--- src/rtl/alu_defs.sv ---
// Shared codes for the ALU command sequencer: op codes, response error codes
// and the sequencer state encoding.
package alu_defs;

  localparam logic [1:0] OP_ADD = 2'b00;
  localparam logic [1:0] OP_SUB = 2'b01;
  localparam logic [1:0] OP_MUL = 2'b10;
  localparam logic [1:0] OP_DIV = 2'b11;

  localparam logic [1:0] ERR_OK   = 2'b00;
  localparam logic [1:0] ERR_DIV0 = 2'b01;
  localparam logic [1:0] ERR_TMO  = 2'b10;

  typedef enum logic [2:0] {
    ST_IDLE  = 3'd0,
    ST_ISSUE = 3'd1,
    ST_WAIT  = 3'd2,
    ST_RESP  = 3'd3,
    ST_DRAIN = 3'd4
  } seq_state_t;

  // Add/sub produce a W-bit result; only mul/div use the full 2*W bus.
  function automatic logic op_is_narrow(input logic [1:0] op);
    return (op == OP_ADD) || (op == OP_SUB);
  endfunction

endpackage

--- src/rtl/cmd_fifo.sv ---
// Small command FIFO: registered count drives full/empty, head is read
// combinationally from the storage array. Pointers wrap naturally since
// DEPTH is a power of two.
module cmd_fifo #(
  parameter int WIDTH = 8,
  parameter int DEPTH = 4
) (
  input  logic             clk,
  input  logic             rst,
  input  logic             push,
  input  logic [WIDTH-1:0] push_data,
  input  logic             pop,
  output logic [WIDTH-1:0] head,
  output logic             full,
  output logic             empty
);

  localparam int AW = $clog2(DEPTH);

  logic [WIDTH-1:0] mem [DEPTH];
  logic [AW-1:0]    wr_ptr;
  logic [AW-1:0]    rd_ptr;
  logic [AW:0]      count;
  logic             do_push;
  logic             do_pop;

  assign do_push = push && !full;
  assign do_pop  = pop && !empty;
  assign full    = (count == (AW+1)'(DEPTH));
  assign empty   = (count == '0);
  assign head    = mem[rd_ptr];

  // Pointer and occupancy bookkeeping; simultaneous push/pop leaves count alone.
  always_ff @(posedge clk) begin
    if (!rst) begin
      wr_ptr <= '0;
      rd_ptr <= '0;
      count  <= '0;
    end else begin
      if (do_push) wr_ptr <= wr_ptr + 1'b1;
      if (do_pop)  rd_ptr <= rd_ptr + 1'b1;
      case ({do_push, do_pop})
        2'b10:   count <= count + 1'b1;
        2'b01:   count <= count - 1'b1;
        default: ;
      endcase
    end
  end

  // Storage needs no reset: entries are only read once the count covers them.
  always_ff @(posedge clk) begin
    if (do_push) mem[wr_ptr] <= push_data;
  end

endmodule

--- src/rtl/alu_cmd_sequencer.sv ---
// Host-side initiator for the multi-cycle ALU: queues commands, issues them
// one at a time, captures the result (or flags div-by-zero / timeout) and
// returns it on a valid/ready response channel.
module alu_cmd_sequencer
  import alu_defs::*;
#(
  parameter int W         = 8,
  parameter int CMD_DEPTH = 4,
  parameter int TIMEOUT   = 64
) (
  input  logic           clk,
  input  logic           rst,
  input  logic           cmd_valid,
  output logic           cmd_ready,
  input  logic [1:0]     cmd_op,
  input  logic [2*W-1:0] cmd_a,
  input  logic [W-1:0]   cmd_b,
  output logic           res_valid,
  input  logic           res_ready,
  output logic [2*W-1:0] res_data,
  output logic [1:0]     res_op,
  output logic [1:0]     res_err,
  output logic [1:0]     alu_op,
  output logic [2*W-1:0] alu_a,
  output logic [W-1:0]   alu_b,
  output logic           alu_start,
  input  logic           alu_finish,
  input  logic [2*W-1:0] alu_result,
  output logic           busy
);

  localparam int FW  = 2 + 3*W;
  localparam int WDW = $clog2(TIMEOUT) + 1;
  // Exit on the edge where the watchdog would reach TIMEOUT-1, so the
  // timeout response appears exactly TIMEOUT cycles after alu_start.
  localparam logic [WDW-1:0] WD_LAST = WDW'(TIMEOUT - 2);

  seq_state_t     state;
  seq_state_t     state_n;
  logic           fifo_full;
  logic           fifo_empty;
  logic           pop;
  logic [FW-1:0]  head;
  logic [1:0]     head_op;
  logic [2*W-1:0] head_a;
  logic [W-1:0]   head_b;
  logic           head_div0;

  logic [1:0]     op_q;
  logic [2*W-1:0] a_q;
  logic [W-1:0]   b_q;
  logic [2*W-1:0] data_q;
  logic [2*W-1:0] data_n;
  logic [1:0]     err_q;
  logic [1:0]     err_n;
  logic           issued_q;
  logic           issued_n;
  logic [WDW-1:0] wd_q;

  cmd_fifo #(
    .WIDTH (FW),
    .DEPTH (CMD_DEPTH)
  ) u_fifo (
    .clk       (clk),
    .rst       (rst),
    .push      (cmd_valid),
    .push_data ({cmd_op, cmd_a, cmd_b}),
    .pop       (pop),
    .head      (head),
    .full      (fifo_full),
    .empty     (fifo_empty)
  );

  assign {head_op, head_a, head_b} = head;
  assign head_div0 = (head_op == OP_DIV) && (head_b == '0);

  // State register.
  always_ff @(posedge clk) begin
    if (!rst) state <= ST_IDLE;
    else      state <= state_n;
  end

  // Next state, FIFO pop and response values.
  always_comb begin
    state_n  = state;
    pop      = 1'b0;
    data_n   = data_q;
    err_n    = err_q;
    issued_n = issued_q;
    case (state)
      ST_IDLE: begin
        if (!fifo_empty) begin
          pop = 1'b1;
          if (head_div0) begin
            // Caught locally: the ALU never sees this command.
            state_n  = ST_RESP;
            data_n   = '0;
            err_n    = ERR_DIV0;
            issued_n = 1'b0;
          end else begin
            state_n  = ST_ISSUE;
            issued_n = 1'b1;
          end
        end
      end
      ST_ISSUE: state_n = ST_WAIT;
      ST_WAIT: begin
        // Finish takes priority over a coincident watchdog expiry.
        if (alu_finish) begin
          state_n = ST_RESP;
          err_n   = ERR_OK;
          data_n  = op_is_narrow(op_q) ? {{W{1'b0}}, alu_result[W-1:0]} : alu_result;
        end else if (wd_q == WD_LAST) begin
          state_n = ST_RESP;
          err_n   = ERR_TMO;
          data_n  = '0;
        end
      end
      ST_RESP: begin
        if (res_ready) state_n = issued_q ? ST_DRAIN : ST_IDLE;
      end
      ST_DRAIN: begin
        // Let the ALU fall back to idle before the next start.
        if (!alu_finish) state_n = ST_IDLE;
      end
      default: state_n = ST_IDLE;
    endcase
  end

  // Command and response registers; operands stay put from ISSUE through RESP.
  always_ff @(posedge clk) begin
    if (!rst) begin
      op_q     <= '0;
      a_q      <= '0;
      b_q      <= '0;
      data_q   <= '0;
      err_q    <= ERR_OK;
      issued_q <= 1'b0;
    end else begin
      if (pop) begin
        op_q <= head_op;
        a_q  <= head_a;
        b_q  <= head_b;
      end
      data_q   <= data_n;
      err_q    <= err_n;
      issued_q <= issued_n;
    end
  end

  // Watchdog: cleared on issue, counts every WAIT cycle.
  always_ff @(posedge clk) begin
    if (!rst)                   wd_q <= '0;
    else if (state == ST_ISSUE) wd_q <= '0;
    else if (state == ST_WAIT)  wd_q <= wd_q + 1'b1;
  end

  assign cmd_ready = !fifo_full;
  assign res_valid = (state == ST_RESP);
  assign res_data  = data_q;
  assign res_op    = op_q;
  assign res_err   = err_q;
  assign alu_op    = op_q;
  assign alu_a     = a_q;
  assign alu_b     = b_q;
  assign alu_start = (state == ST_ISSUE);
  assign busy      = (state != ST_IDLE) || !fifo_empty;

endmodule

--- config.mk ---
export PLATFORM = asap7
export DESIGN_NAME = alu_cmd_sequencer
export DESIGN_NICKNAME = d
export VERILOG_FILES = /design/src/rtl/alu_defs.sv /design/src/rtl/cmd_fifo.sv /design/src/rtl/alu_cmd_sequencer.sv
export SDC_FILE = /design/constraint.sdc
export NUM_CORES = 1
export LEC_CHECK = 0
export BUFFER_PORTS_ARGS = -buffer_cell BUFx2_ASAP7_75t_R
export CAP_MARGIN = 20
export CORE_ASPECT_RATIO = 0.75
export CORE_UTILIZATION = 53
export CORNER = WC
export CTS_CLUSTER_SIZE = 20
export DETAILED_ROUTE_END_ITERATION = 16
export PLACE_DENSITY = 0.84
export SYNTH_ARGS = -nofsm -noshare
export SYNTH_HDL_FRONTEND = slang
export SYNTH_HIERARCHICAL = 1
export SYNTH_MINIMUM_KEEP_SIZE = 0
export SYNTH_SLANG_ARGS = --single-unit
--- constraint.sdc ---
# times in ps, capacitances in fF
create_clock -name clk -period 579 [get_ports clk]
set_input_delay 57.9 -clock clk [delete_from_list [all_inputs] [get_ports clk]]
set_output_delay 57.9 -clock clk [all_outputs]
set_load 2 [all_outputs]
### Word-level counts from Yosys, hierarchy flattened

Memories as Yosys holds them, arrays and structs flattened. A register that Yosys moved wholly into a read port is not among the register bits.
Index checks and enable logic that the tools add are counted.

* flip-flop bits (word level): 62
* bits in writable memories: 104
* output and inout bits: 50
* memories: 1

Memories
* u_fifo.mem: words 4, bits a word 26, read ports 1, clocked after memory_dff 1, write ports 1, RTL line cmd_fifo.sv:20 `logic [WIDTH-1:0] mem [DEPTH];`

* add/sub/neg operators: 5
* eq/ne operators: 15
* multiplexer cells: 27
* bitwise gates (word level): 2
* reduce and logical (&&, ||, !) cells: 18

Operators by type and width (count)
* 16-bit 2-to-1 mux: 5
* 16-bit case mux with 2 select lines: 1
* 3-bit 2-to-1 mux: 6
* 3-bit case mux with 5 select lines: 1
* 2-bit 2-to-1 mux: 7
* 8-bit zero test: 1
* 4-bit AND reduction: 2
* 7-bit by 1-bit adder with 7-bit output (second input constant): 1
* 7-bit by 6-bit equality test with 1-bit output (second input constant): 1
* 3-bit by 2-bit equality test with 1-bit output (second input constant): 2
* 3-bit equality test (second input constant): 2
* 3-bit zero test: 2
* 2-bit != test (second input constant): 3
* 3-bit case mux with 2 select lines: 1
* 1-bit 2-to-1 mux: 5
* 2-bit by 1-bit adder with 2-bit output (second input constant): 2
* 2-bit by 1-bit equality test with 1-bit output (second input constant): 2
* 2-bit equality test (second input constant): 2
* 2-bit case mux with 2 select lines: 1
* 2-bit nonzero test: 2
* 3-bit by 1-bit adder with 3-bit output (second input constant): 1
* 3-bit by 1-bit equality test with 1-bit output (second input constant): 1
* 1-bit logical AND: 3
* 3-bit != test (second input constant): 1
* 9 further kinds: 12

### Depth between registers and ports, before layout

Gate-level depths: netlist of run 1.

* depth after elaboration: 6
* mapped depth: 13
* depth with buffers taken out: 8

### By module

The synthesis of run 1 kept the hierarchy.

By module, submodules not included
* cmd_fifo: times used 1, cells an instance 620, area each 76.560 µm², seq. area each 32.951 µm²
* alu_cmd_sequencer: times used 1, cells an instance 297, area each 36.931 µm², seq. area each 16.038 µm²

### Least setup slack after synthesis of run 1

No wires, ideal clock.

* path kind: register to register
* start point: register (tool-made name)
* end point: register data_q[10] (netlist: res_data[10])
* arrival: 576.9 ps
* data required time: 570.8 ps
* slack: -6.2 ps
* stages on the path, launching flop included: 13
* buffers on the path: 5
* cell sequence: DFFHQNx1 > BUFx2 > BUFx2 > BUFx2 > OA211x2 > AO21x1 > OR4x1 > OR3x1 > OAI21x1 > NAND2x2 > BUFx6f > AO32x1 > BUFx3

RTL lines
* end signal, assigned: RTL line alu_cmd_sequencer.sv:145 `data_q <= data_n;`
* end, declared: RTL line alu_cmd_sequencer.sv:52 `logic [2*W-1:0] data_q;`

==> flow_summary.json, run 1 <==
{
  "status": "finished clean",
  "timing.clock.skew_ps": 8.39,
  "cts_hold_buf": 84,
  "fin_nets": 1079,
  "ctsLongestPathBuffers": 2,
  "seq_area_sq_um": 49.0,
  "synth_area_leaders": "DFFHQNx1 43%, AO21x1 7.0%, OA211x2 6.1%",
  "final-hold-violation-count": 0,
  "synthArstFlopShare_pct": 0,
  "vias": 8043,
  "tightestPinTransition_ps": 210,
  "rrSetupSlack_ps": 26,
  "grt_usage_pct": 9.90,
  "synth_cell_types": 31,
  "finalSetupViolations": 0,
  "setup_tns_ps": 0,
  "drive_above_1_share_pct": 40.5,
  "worstPathMaxFanout": 27,
  "grt_start_max_net_pins": 36,
  "dp_cells": 1019,
  "drtIter0Drc": 199,
  "synth_common_cells": "168 x DFFHQNx1, 141 x INVx1, 91 x AO21x1",
  "hold_end": "state[2]",
  "crit_path_max_incr_delay_ps": 111,
  "grt_setup_unrepaired": "false",
  "post_drt_wl_per_cell_um": 1.96,
  "n_fill_cell": 984,
  "viasPerCell": 7.07,
  "path_buf_inv": 1,
  "core_sq_um": 209,
  "ir_drop_uv": 2850,
  "synth-seq-cells": 168,
  "total_power_uw": 1070,
  "htree_levels": 4,
  "hpwlAfterDp_um": 1440,
  "die_h_um": 14.7,
  "synth_top_area_cell": "DFFHQNx1",
  "synth.avg_cell_area_sq_um": 0.124,
  "cts_made_buffers": 17,
  "syn2layout_area_growth_pct": 13.1,
  "sw_frac_of_total_pct": 29.6,
  "ff2ff_path_depth": 8,
  "dp_slack_ps": 40.5,
  "min_path_type": "input pin to flip-flop",
  "setup_ws_ps": 25.6,
  "hold_depth": 3,
  "period_share_pct": 95.6,
  "grt_pass1_wl_um": 3540,
  "chipWidth_um": 18.9,
  "clk_latency_ps": 126,
  "io_pins": 97,
  "leakagePower_uw": 1.56,
  "powerDensity_nw_per_um2": 8360,
  "worstSetupEndpointType": "flip-flop",
  "multi_input_area_sq_um": 48.5,
  "rows": 46,
  "grt.overflow.total": 0,
  "cap_violations": 0,
  "p_int_uw": 754,
  "clk_pin_slew_ps": 26,
  "synth_top_area_share_pct": 43.2,
  "syn_area_sq_um": 113,
  "cts_resized": 0,
  "drc_errors": 0,
  "initial_utilization_pct": 54.2,
  "ys_seq_area_share_pct": 43.2,
  "path_class": "flip-flop to flip-flop",
  "worstHoldStart": "res_ready",
  "cts.sinks": 168,
  "wl_m4_um": 248,
  "yosysWarningCount": 33,
  "postSynthCellCount": 917,
  "p_comb_share_pct": 32.0,
  "clock.fmax_mhz": 1810,
  "post-cts-setup-buffer-count": 0,
  "crit_family": "compound AO/OA/AOI/OAI gates",
  "critPathLaunchType": "flip-flop",
  "cpMaxStageDelayCell": "DFFHQNx3",
  "worst_ep_required_time_ps": 694,
  "period_needed_ps": 553,
  "gp_congestion": 0.556,
  "diodes": 0,
  "timing.rr.end": "res_err[1]",
  "dieArea_sq_um": 277,
  "grt_pass1_vias": 7281,
  "slew-limit-headroom_pct": 34.4,
  "synth.net_count": 964,
  "postLayoutCoreUtil_pct": 61.3,
  "power_frac_clock_pct": 25.0,
  "arrival_ps": 668,
  "ant_nets": 0,
  "slew_violations": 0,
  "cts_tree": "done",
  "dr.pass1.iters": 4,
  "fin_cells": 1137,
  "switchingPower_uw": 318,
  "yosysMostFrequentCell": "DFFHQNx1",
  "seqPwrFrac_pct": 43.0,
  "ys_dominant_reg_cell": "DFFHQNx1",
  "crit_chain": "BUFx6f, OA211x2, AO21x1, OR4x1, OR3x1, OAI21x1, NAND2x2, AO33x2",
  "portBuffers": 96,
  "dr_wl_m3_um": 1010,
  "root_buffer": "BUFx4",
  "wirelength_um": 2230,
  "m2Wirelength_um": 905
}
==> sequential cells by signal, indices dropped and copies added, names as in the netlist, 2 cells and up, named ones only <==
signal	count
alu_op	2
u_fifo/rd_ptr	2
wd_q	7
u_fifo/wr_ptr	2
state	3
res_err	2
alu_a	16
alu_b	8
u_fifo/mem	104
res_data	16
u_fifo/count	3
==> placed cells by master, fill, tap and decap left out, types with 6 or more instances in the layout <==
cell,count
OA21x2,32
AND2x2,9
DFFHQNx1,165
INVx1,141
AO21x1,91
OR3x1,9
AO21x2,40
AND3x1,64
NOR2x1,61
OR2x2,29
OA211x2,59
AO32x1,17
OAI21x1,6
NAND2x1,55
BUFx10,17
BUFx2,199
==> area by class of cell <==
class	count	share of cell area, %
clock inverters	9	1.31
repair buffers	203	11.7
inverters	142	4.85
clock buffers	23	3.95
flip-flops and latches	168	38.2
multi-input cells	500	37.8
well taps	92	2.09
==> how the worst max path moves through the flow <==
stage / slack [ps] / end / cells after the start / from
6_report: 26 / res_err[1] / 8 / flip-flop
5_1_grt: 16 / res_err[1] / 8 / flip-flop
4_1_cts: 33 / res_err[1] / 8 / flip-flop
3_5_place_dp: 40 / res_err[1] / 8 / flip-flop
3_3_place_gp: 46 / res_err[1] / 8 / flip-flop
2_1_floorplan: 3 / res_data[10] / 13 / flip-flop
==> per-stage QoR <==
| step | cell area [sq um] | hold WS, ps |
|---|---|---|
| floorplan | 114 | 60.8 |
| global placement | 115 | 81.8 |
| detailed placement | 115 | 82.4 |
| CTS | 128 | 0.489 |
| global route | 128 | 4.26 |
| finish | 128 | 10.2 |
==> worst register-to-register path, delay by kind of cell (launching register included) <==
kind / cells / stage delay (ps)
AO/OA/AOI/OAI: 4 / 219
AND/OR/NAND/NOR: 3 / 160
flip-flops: 1 / 111
buffers and inverters: 1 / 53
==> power by group through the flow <==
| stage | sequential, uW | combinational [uW] | clock, uW |
|---|---|---|---|
| finish | 462 | 344 | 268 |
| global route | 466 | 362 | 278 |
| CTS | 461 | 343 | 269 |
| detailed placement | 471 | 333 | 0 |
| global placement | 471 | 329 | 0 |
| floorplan | 464 | 313 | 0 |
==> routing by layer <==
layer | track usage, % | share of wire (%) | up-vias
M1 | - | - | 3182
M2 | 23.6 | 41 | 4225
M3 | 18.9 | 45 | 569
M4 | 2.97 | 11 | 67
M5 | 2.77 | 3.0 | 0
M6 | 0 | 0 | 0
M7 | 0 | 0 | -
==> kinds of logic (layout without fill, tap and decap cells) <==
kind of cell,Yosys count,count (layout),share of synthesized area (%)
AO/OA/AOI/OAI,250,250,22.5
buffers and inverters,249,377,14.1
flip-flops,168,168,43.2
XOR/XNOR,7,7,0.989
AND/OR/NAND/NOR,243,243,19.3
Power figures use the tool's default switching activity.
==> inputs of run 2 (changes only) <==
Settings changed: RECOVER_POWER set to 50.
==> run 2 against run 1 <==
Net effect: first-iteration DRC count is 1.0% lower; maximum frequency down 0.42%; die area unchanged; register-to-register slack got worse by 2 ps; worst setup slack got worse by 2.4 ps; highest routed layer unchanged.
==> flow_summary.json, run 2 (synthesized netlist as in run 1, its figures left out) <==
{
  "m2Wirelength_um": 908,
  "chipWidth_um": 18.9,
  "critPathLaunchType": "flip-flop",
  "ctsLongestPathBuffers": 2,
  "path_class": "flip-flop to flip-flop",
  "cts.sinks": 168,
  "ff2ff_path_depth": 8,
  "clock.fmax_mhz": 1800,
  "dpl_cell_area_sq_um": 115,
  "setup_tns_ps": 0,
  "slew_violations": 0,
  "multi_input_area_sq_um": 48.4,
  "largest_reg_flops": 104,
  "gp_congestion": 0.556,
  "htree_levels": 4,
  "grt_usage_pct": 9.90,
  "hold_depth": 3,
  "initial_utilization_pct": 54.2,
  "setup_ws_ps": 23.2,
  "root_buffer": "BUFx4",
  "wl_m4_um": 241,
  "dieArea_sq_um": 277,
  "wirelength_um": 2220,
  "crit_path_max_incr_delay_ps": 111,
  "powerDensity_nw_per_um2": 8370,
  "tightestPinTransition_ps": 210,
  "min_path_type": "input pin to flip-flop",
  "period_needed_ps": 556,
  "drtIter0Drc": 197,
  "ir_drop_uv": 2840,
  "diodes": 0,
  "grt_pass1_vias": 7281,
  "dp_slack_ps": 40.5,
  "slew-limit-headroom_pct": 34.5,
  "top_layer": "M5",
  "status": "finished clean",
  "cap_violations": 0,
  "grt_start_max_net_pins": 36,
  "timing.rr.end": "res_err[1]",
  "core_sq_um": 209,
  "post-cts-setup-buffer-count": 0,
  "drc_errors": 0,
  "seq_area_sq_um": 49.0,
  "hpwlAfterDp_um": 1440,
  "cpMaxStageDelayCell": "DFFHQNx3",
  "rrSetupSlack_ps": 23,
  "grt_setup_unrepaired": "false",
  "hold_end": "state[2]",
  "syn2layout_area_growth_pct": 12.9,
  "leakagePower_uw": 1.56,
  "vias": 7998,
  "cts_tree": "done",
  "crit_chain": "BUFx6f, OA211x2, AO21x1, OR4x1, OR3x1, OAI21x1, NAND2x2, AO33x2",
  "layout_commonest_cell": "BUFx2",
  "period_share_pct": 96.0,
  "worst_ep_required_time_ps": 694,
  "grt_pass1_wl_um": 3540,
  "layout_common_cells": "199 x BUFx2, 166 x DFFHQNx1, 142 x INVx1",
  "top_register": "u_fifo/mem",
  "worstSetupEndpointType": "flip-flop",
  "grt.overflow.total": 0,
  "worstPathMaxFanout": 27,
  "die_h_um": 14.7,
  "final-hold-violation-count": 0,
  "final_area_sq_um": 128,
  "io_pins": 97,
  "dr.pass1.iters": 4,
  "drive_above_1_share_pct": 40.1,
  "fin_nets": 1079,
  "fin_cells": 1137,
  "crit_family": "compound AO/OA/AOI/OAI gates",
  "worstHoldStart": "res_ready",
  "n_fill_cell": 985,
  "dr_wl_m3_um": 1000,
  "timing.clock.skew_ps": 8.13,
  "cts_resized": 0,
  "clk_pin_slew_ps": 26,
  "viasPerCell": 7.03,
  "cts_made_buffers": 17,
  "ant_nets": 0,
  "portBuffers": 96,
  "finalSetupViolations": 0,
  "post_drt_wl_per_cell_um": 1.96,
  "finalHoldWorstSlack_ps": 10.2,
  "dp_cells": 1019,
  "path_buf_inv": 1,
  "arrival_ps": 671,
  "rows": 46,
  "clk_latency_ps": 125
}
==> run 2: where the power goes <==
part	switching (uW)	internal [uW]	leakage (uW)	total, uW
Clock	113	155	0.126	268
Sequential	46.3	414	0.488	461
Combinational	158	184	0.947	343
==> run 2: stage by stage <==
step                util, %  power [uW]
floorplan                 -         777
global placement       55.1         800
detailed placement     55.1         804
CTS                    61.2        1070
global route           61.2        1100
finish                 61.2        1070
==> run 2: cell type report <==
type | instances | area share (%)
repair buffers | 203 | 11.8
multi-input cells | 500 | 37.8
clock buffers | 23 | 3.96
well taps | 92 | 2.09
flip-flops and latches | 168 | 38.3
clock inverters | 9 | 1.31
inverters | 142 | 4.85
==> run 2: how the worst max path moves through the flow <==
stage               from  cells past startpoint  slack, ps           end
5_1_grt        flip-flop                      8         16    res_err[1]
6_report       flip-flop                      8         23    res_err[1]
2_1_floorplan  flip-flop                     13          3  res_data[10]
3_3_place_gp   flip-flop                      8         46    res_err[1]
3_5_place_dp   flip-flop                      8         40    res_err[1]
4_1_cts        flip-flop                      8         33    res_err[1]
==> run 2: timing repair <==
| item | in CTS | in global routing |
|---|---|---|
| hold endpoints to repair | 119 | 3 |
| setup endpoints to repair | 0 | 0 |
| hold buffers | 84 | 2 |
==> run 2: layer usage <==
layer,global-route usage (%),vias to the layer above
M5,2.77,0
M3,18.9,538
M2,23.6,4205
M1,-,3182
M4,2.97,73
M7,0,-
M6,0,0
==> run 2: worst reg2reg max path, stage delays in order, from the launching register on <==
cell,delay [ps]
DFFHQNx3,111
BUFx6f,52
OA211x2,66
AO21x1,40
OR4x1,60
OR3x1,53
OAI21x1,42
NAND2x2,47
AO33x2,75
==> inputs of run 3 (changes only) <==
Settings changed: RECOVER_POWER 50 to 100.
==> run 3 against run 2 <==
Net effect: clock skew increased by 0.091 ps; largest cell class unchanged; first-iteration DRC count decreased by 3.6%; worst hold slack got worse by 0.065 ps; worst setup slack got worse by 1.7 ps; clock-buffer cell count unchanged.
==> flow_summary.json, run 3 (synthesized netlist as in run 1, its figures left out) <==
{
  "ant_nets": 0,
  "largest_reg_flops": 104,
  "ff2ff_path_depth": 8,
  "leakagePower_uw": 1.55,
  "top_register": "u_fifo/mem",
  "htree_levels": 4,
  "hpwlAfterDp_um": 1440,
  "seqPwrFrac_pct": 43.0,
  "die_h_um": 14.7,
  "rows": 46,
  "clock.fmax_mhz": 1790,
  "layout_common_cells": "202 x BUFx2, 166 x DFFHQNx1, 142 x INVx1",
  "ctsLongestPathBuffers": 2,
  "drive_above_1_share_pct": 40.1,
  "worst_ep_required_time_ps": 694,
  "ir_drop_uv": 2840,
  "p_int_uw": 753,
  "vias": 8000,
  "finalHoldWorstSlack_ps": 10.2,
  "core_sq_um": 209,
  "period_share_pct": 96.3,
  "worstSetupEndpointType": "flip-flop",
  "root_buffer": "BUFx4",
  "grt.overflow.total": 0,
  "grt_setup_unrepaired": "false",
  "viasPerCell": 7.04,
  "drtIter0Drc": 190,
  "wirelength_um": 2220,
  "final-hold-violation-count": 0,
  "timing.clock.skew_ps": 8.22,
  "drc_errors": 0,
  "rrSetupSlack_ps": 21,
  "cts_resized": 0,
  "cts_made_buffers": 17,
  "initial_utilization_pct": 54.2,
  "portBuffers": 96,
  "io_pins": 97,
  "path_class": "flip-flop to flip-flop",
  "syn2layout_area_growth_pct": 12.7,
  "grt_usage_pct": 9.90,
  "dr.pass1.iters": 4,
  "dp_cells": 1019,
  "slew-limit-headroom_pct": 34.3,
  "clk_latency_ps": 125,
  "chipWidth_um": 18.9,
  "power_frac_clock_pct": 25.0,
  "cap_violations": 0,
  "critPathLaunchType": "flip-flop",
  "finalSetupViolations": 0,
  "diodes": 0,
  "gp_congestion": 0.556,
  "tightestPinTransition_ps": 210,
  "hold_depth": 3,
  "cts_tree": "done",
  "cts.sinks": 168,
  "dieArea_sq_um": 277,
  "period_needed_ps": 558,
  "slew_violations": 0,
  "layout_commonest_cell": "BUFx2",
  "p_comb_share_pct": 32.0,
  "arrival_ps": 672,
  "fin_nets": 1079,
  "min_path_type": "input pin to flip-flop",
  "post_drt_wl_per_cell_um": 1.95,
  "grt_pass1_wl_um": 3540,
  "clk_pin_slew_ps": 26,
  "sw_frac_of_total_pct": 29.6,
  "setup_tns_ps": 0,
  "worstPathMaxFanout": 35,
  "status": "finished clean",
  "switchingPower_uw": 317,
  "grt_start_max_net_pins": 36,
  "grt_pass1_vias": 7281,
  "powerDensity_nw_per_um2": 8380,
  "fin_cells": 1137
}
[run 3: per-layer routing]
layer	vias to the layer above	global-route usage, %	wire (um)
M7	-	0	0
M6	0	0	0
M5	0	2.77	68
M4	75	2.97	238
M3	519	18.9	1000
M2	4224	23.6	910
M1	3182	-	-
[run 3: path summary, 6_finish.rpt]
check                    from                to
max                 flip-flop        res_err[1]
min                 res_ready          state[2]
max reg2reg         flip-flop        res_err[1]
min reg2reg  u_fifo/mem[2][2]  u_fifo/mem[2][2]
[run 3: what timing repair did]
action / CTS / global route
hold endpoints to repair: 119 / 3
setup buffers: 0 / 0
setup endpoints to repair: 0 / 0
hold buffers: 84 / 2
[run 3: worst max-delay path, cell delays in order, from the launching register on]
cell,delay [ps]
DFFHQNx3,96
BUFx3,90
NAND2x1,26
OA211x2,60
AO21x1,39
OR4x1,68
OAI21x1,44
NAND2x2,46
AO33x2,75
[run 3: power by group through the flow]
stage | sequential (uW) | clock, uW | combinational, uW
floorplan | 464 | 0 | 313
global placement | 471 | 0 | 329
detailed placement | 471 | 0 | 333
CTS | 461 | 269 | 343
global route | 465 | 278 | 361
finish | 461 | 268 | 343
[run 3: layout make-up]
cell class	count	area (sq um)
clock inverter	9	1.68
tap	92	2.68
timing repair buffer	203	14.9
sequential	168	49.0
multi-input combinational	500	48.3
inverter	142	6.21
fill	990	81.3
clock buffer	23	5.07
[run 3: per-stage QoR]
stage / setup WS, ps / util, % / power, uW / instance area [sq um]
2_1_floorplan: 3.34 / - / 777 / 114
3_3_place_gp: 46.4 / 55.1 / 800 / 115
3_5_place_dp: 40.5 / 55.1 / 804 / 115
4_1_cts: 33.3 / 61.2 / 1070 / 128
5_1_grt: 10.3 / 61.1 / 1100 / 128
6_report: 21.5 / 61.1 / 1070 / 128
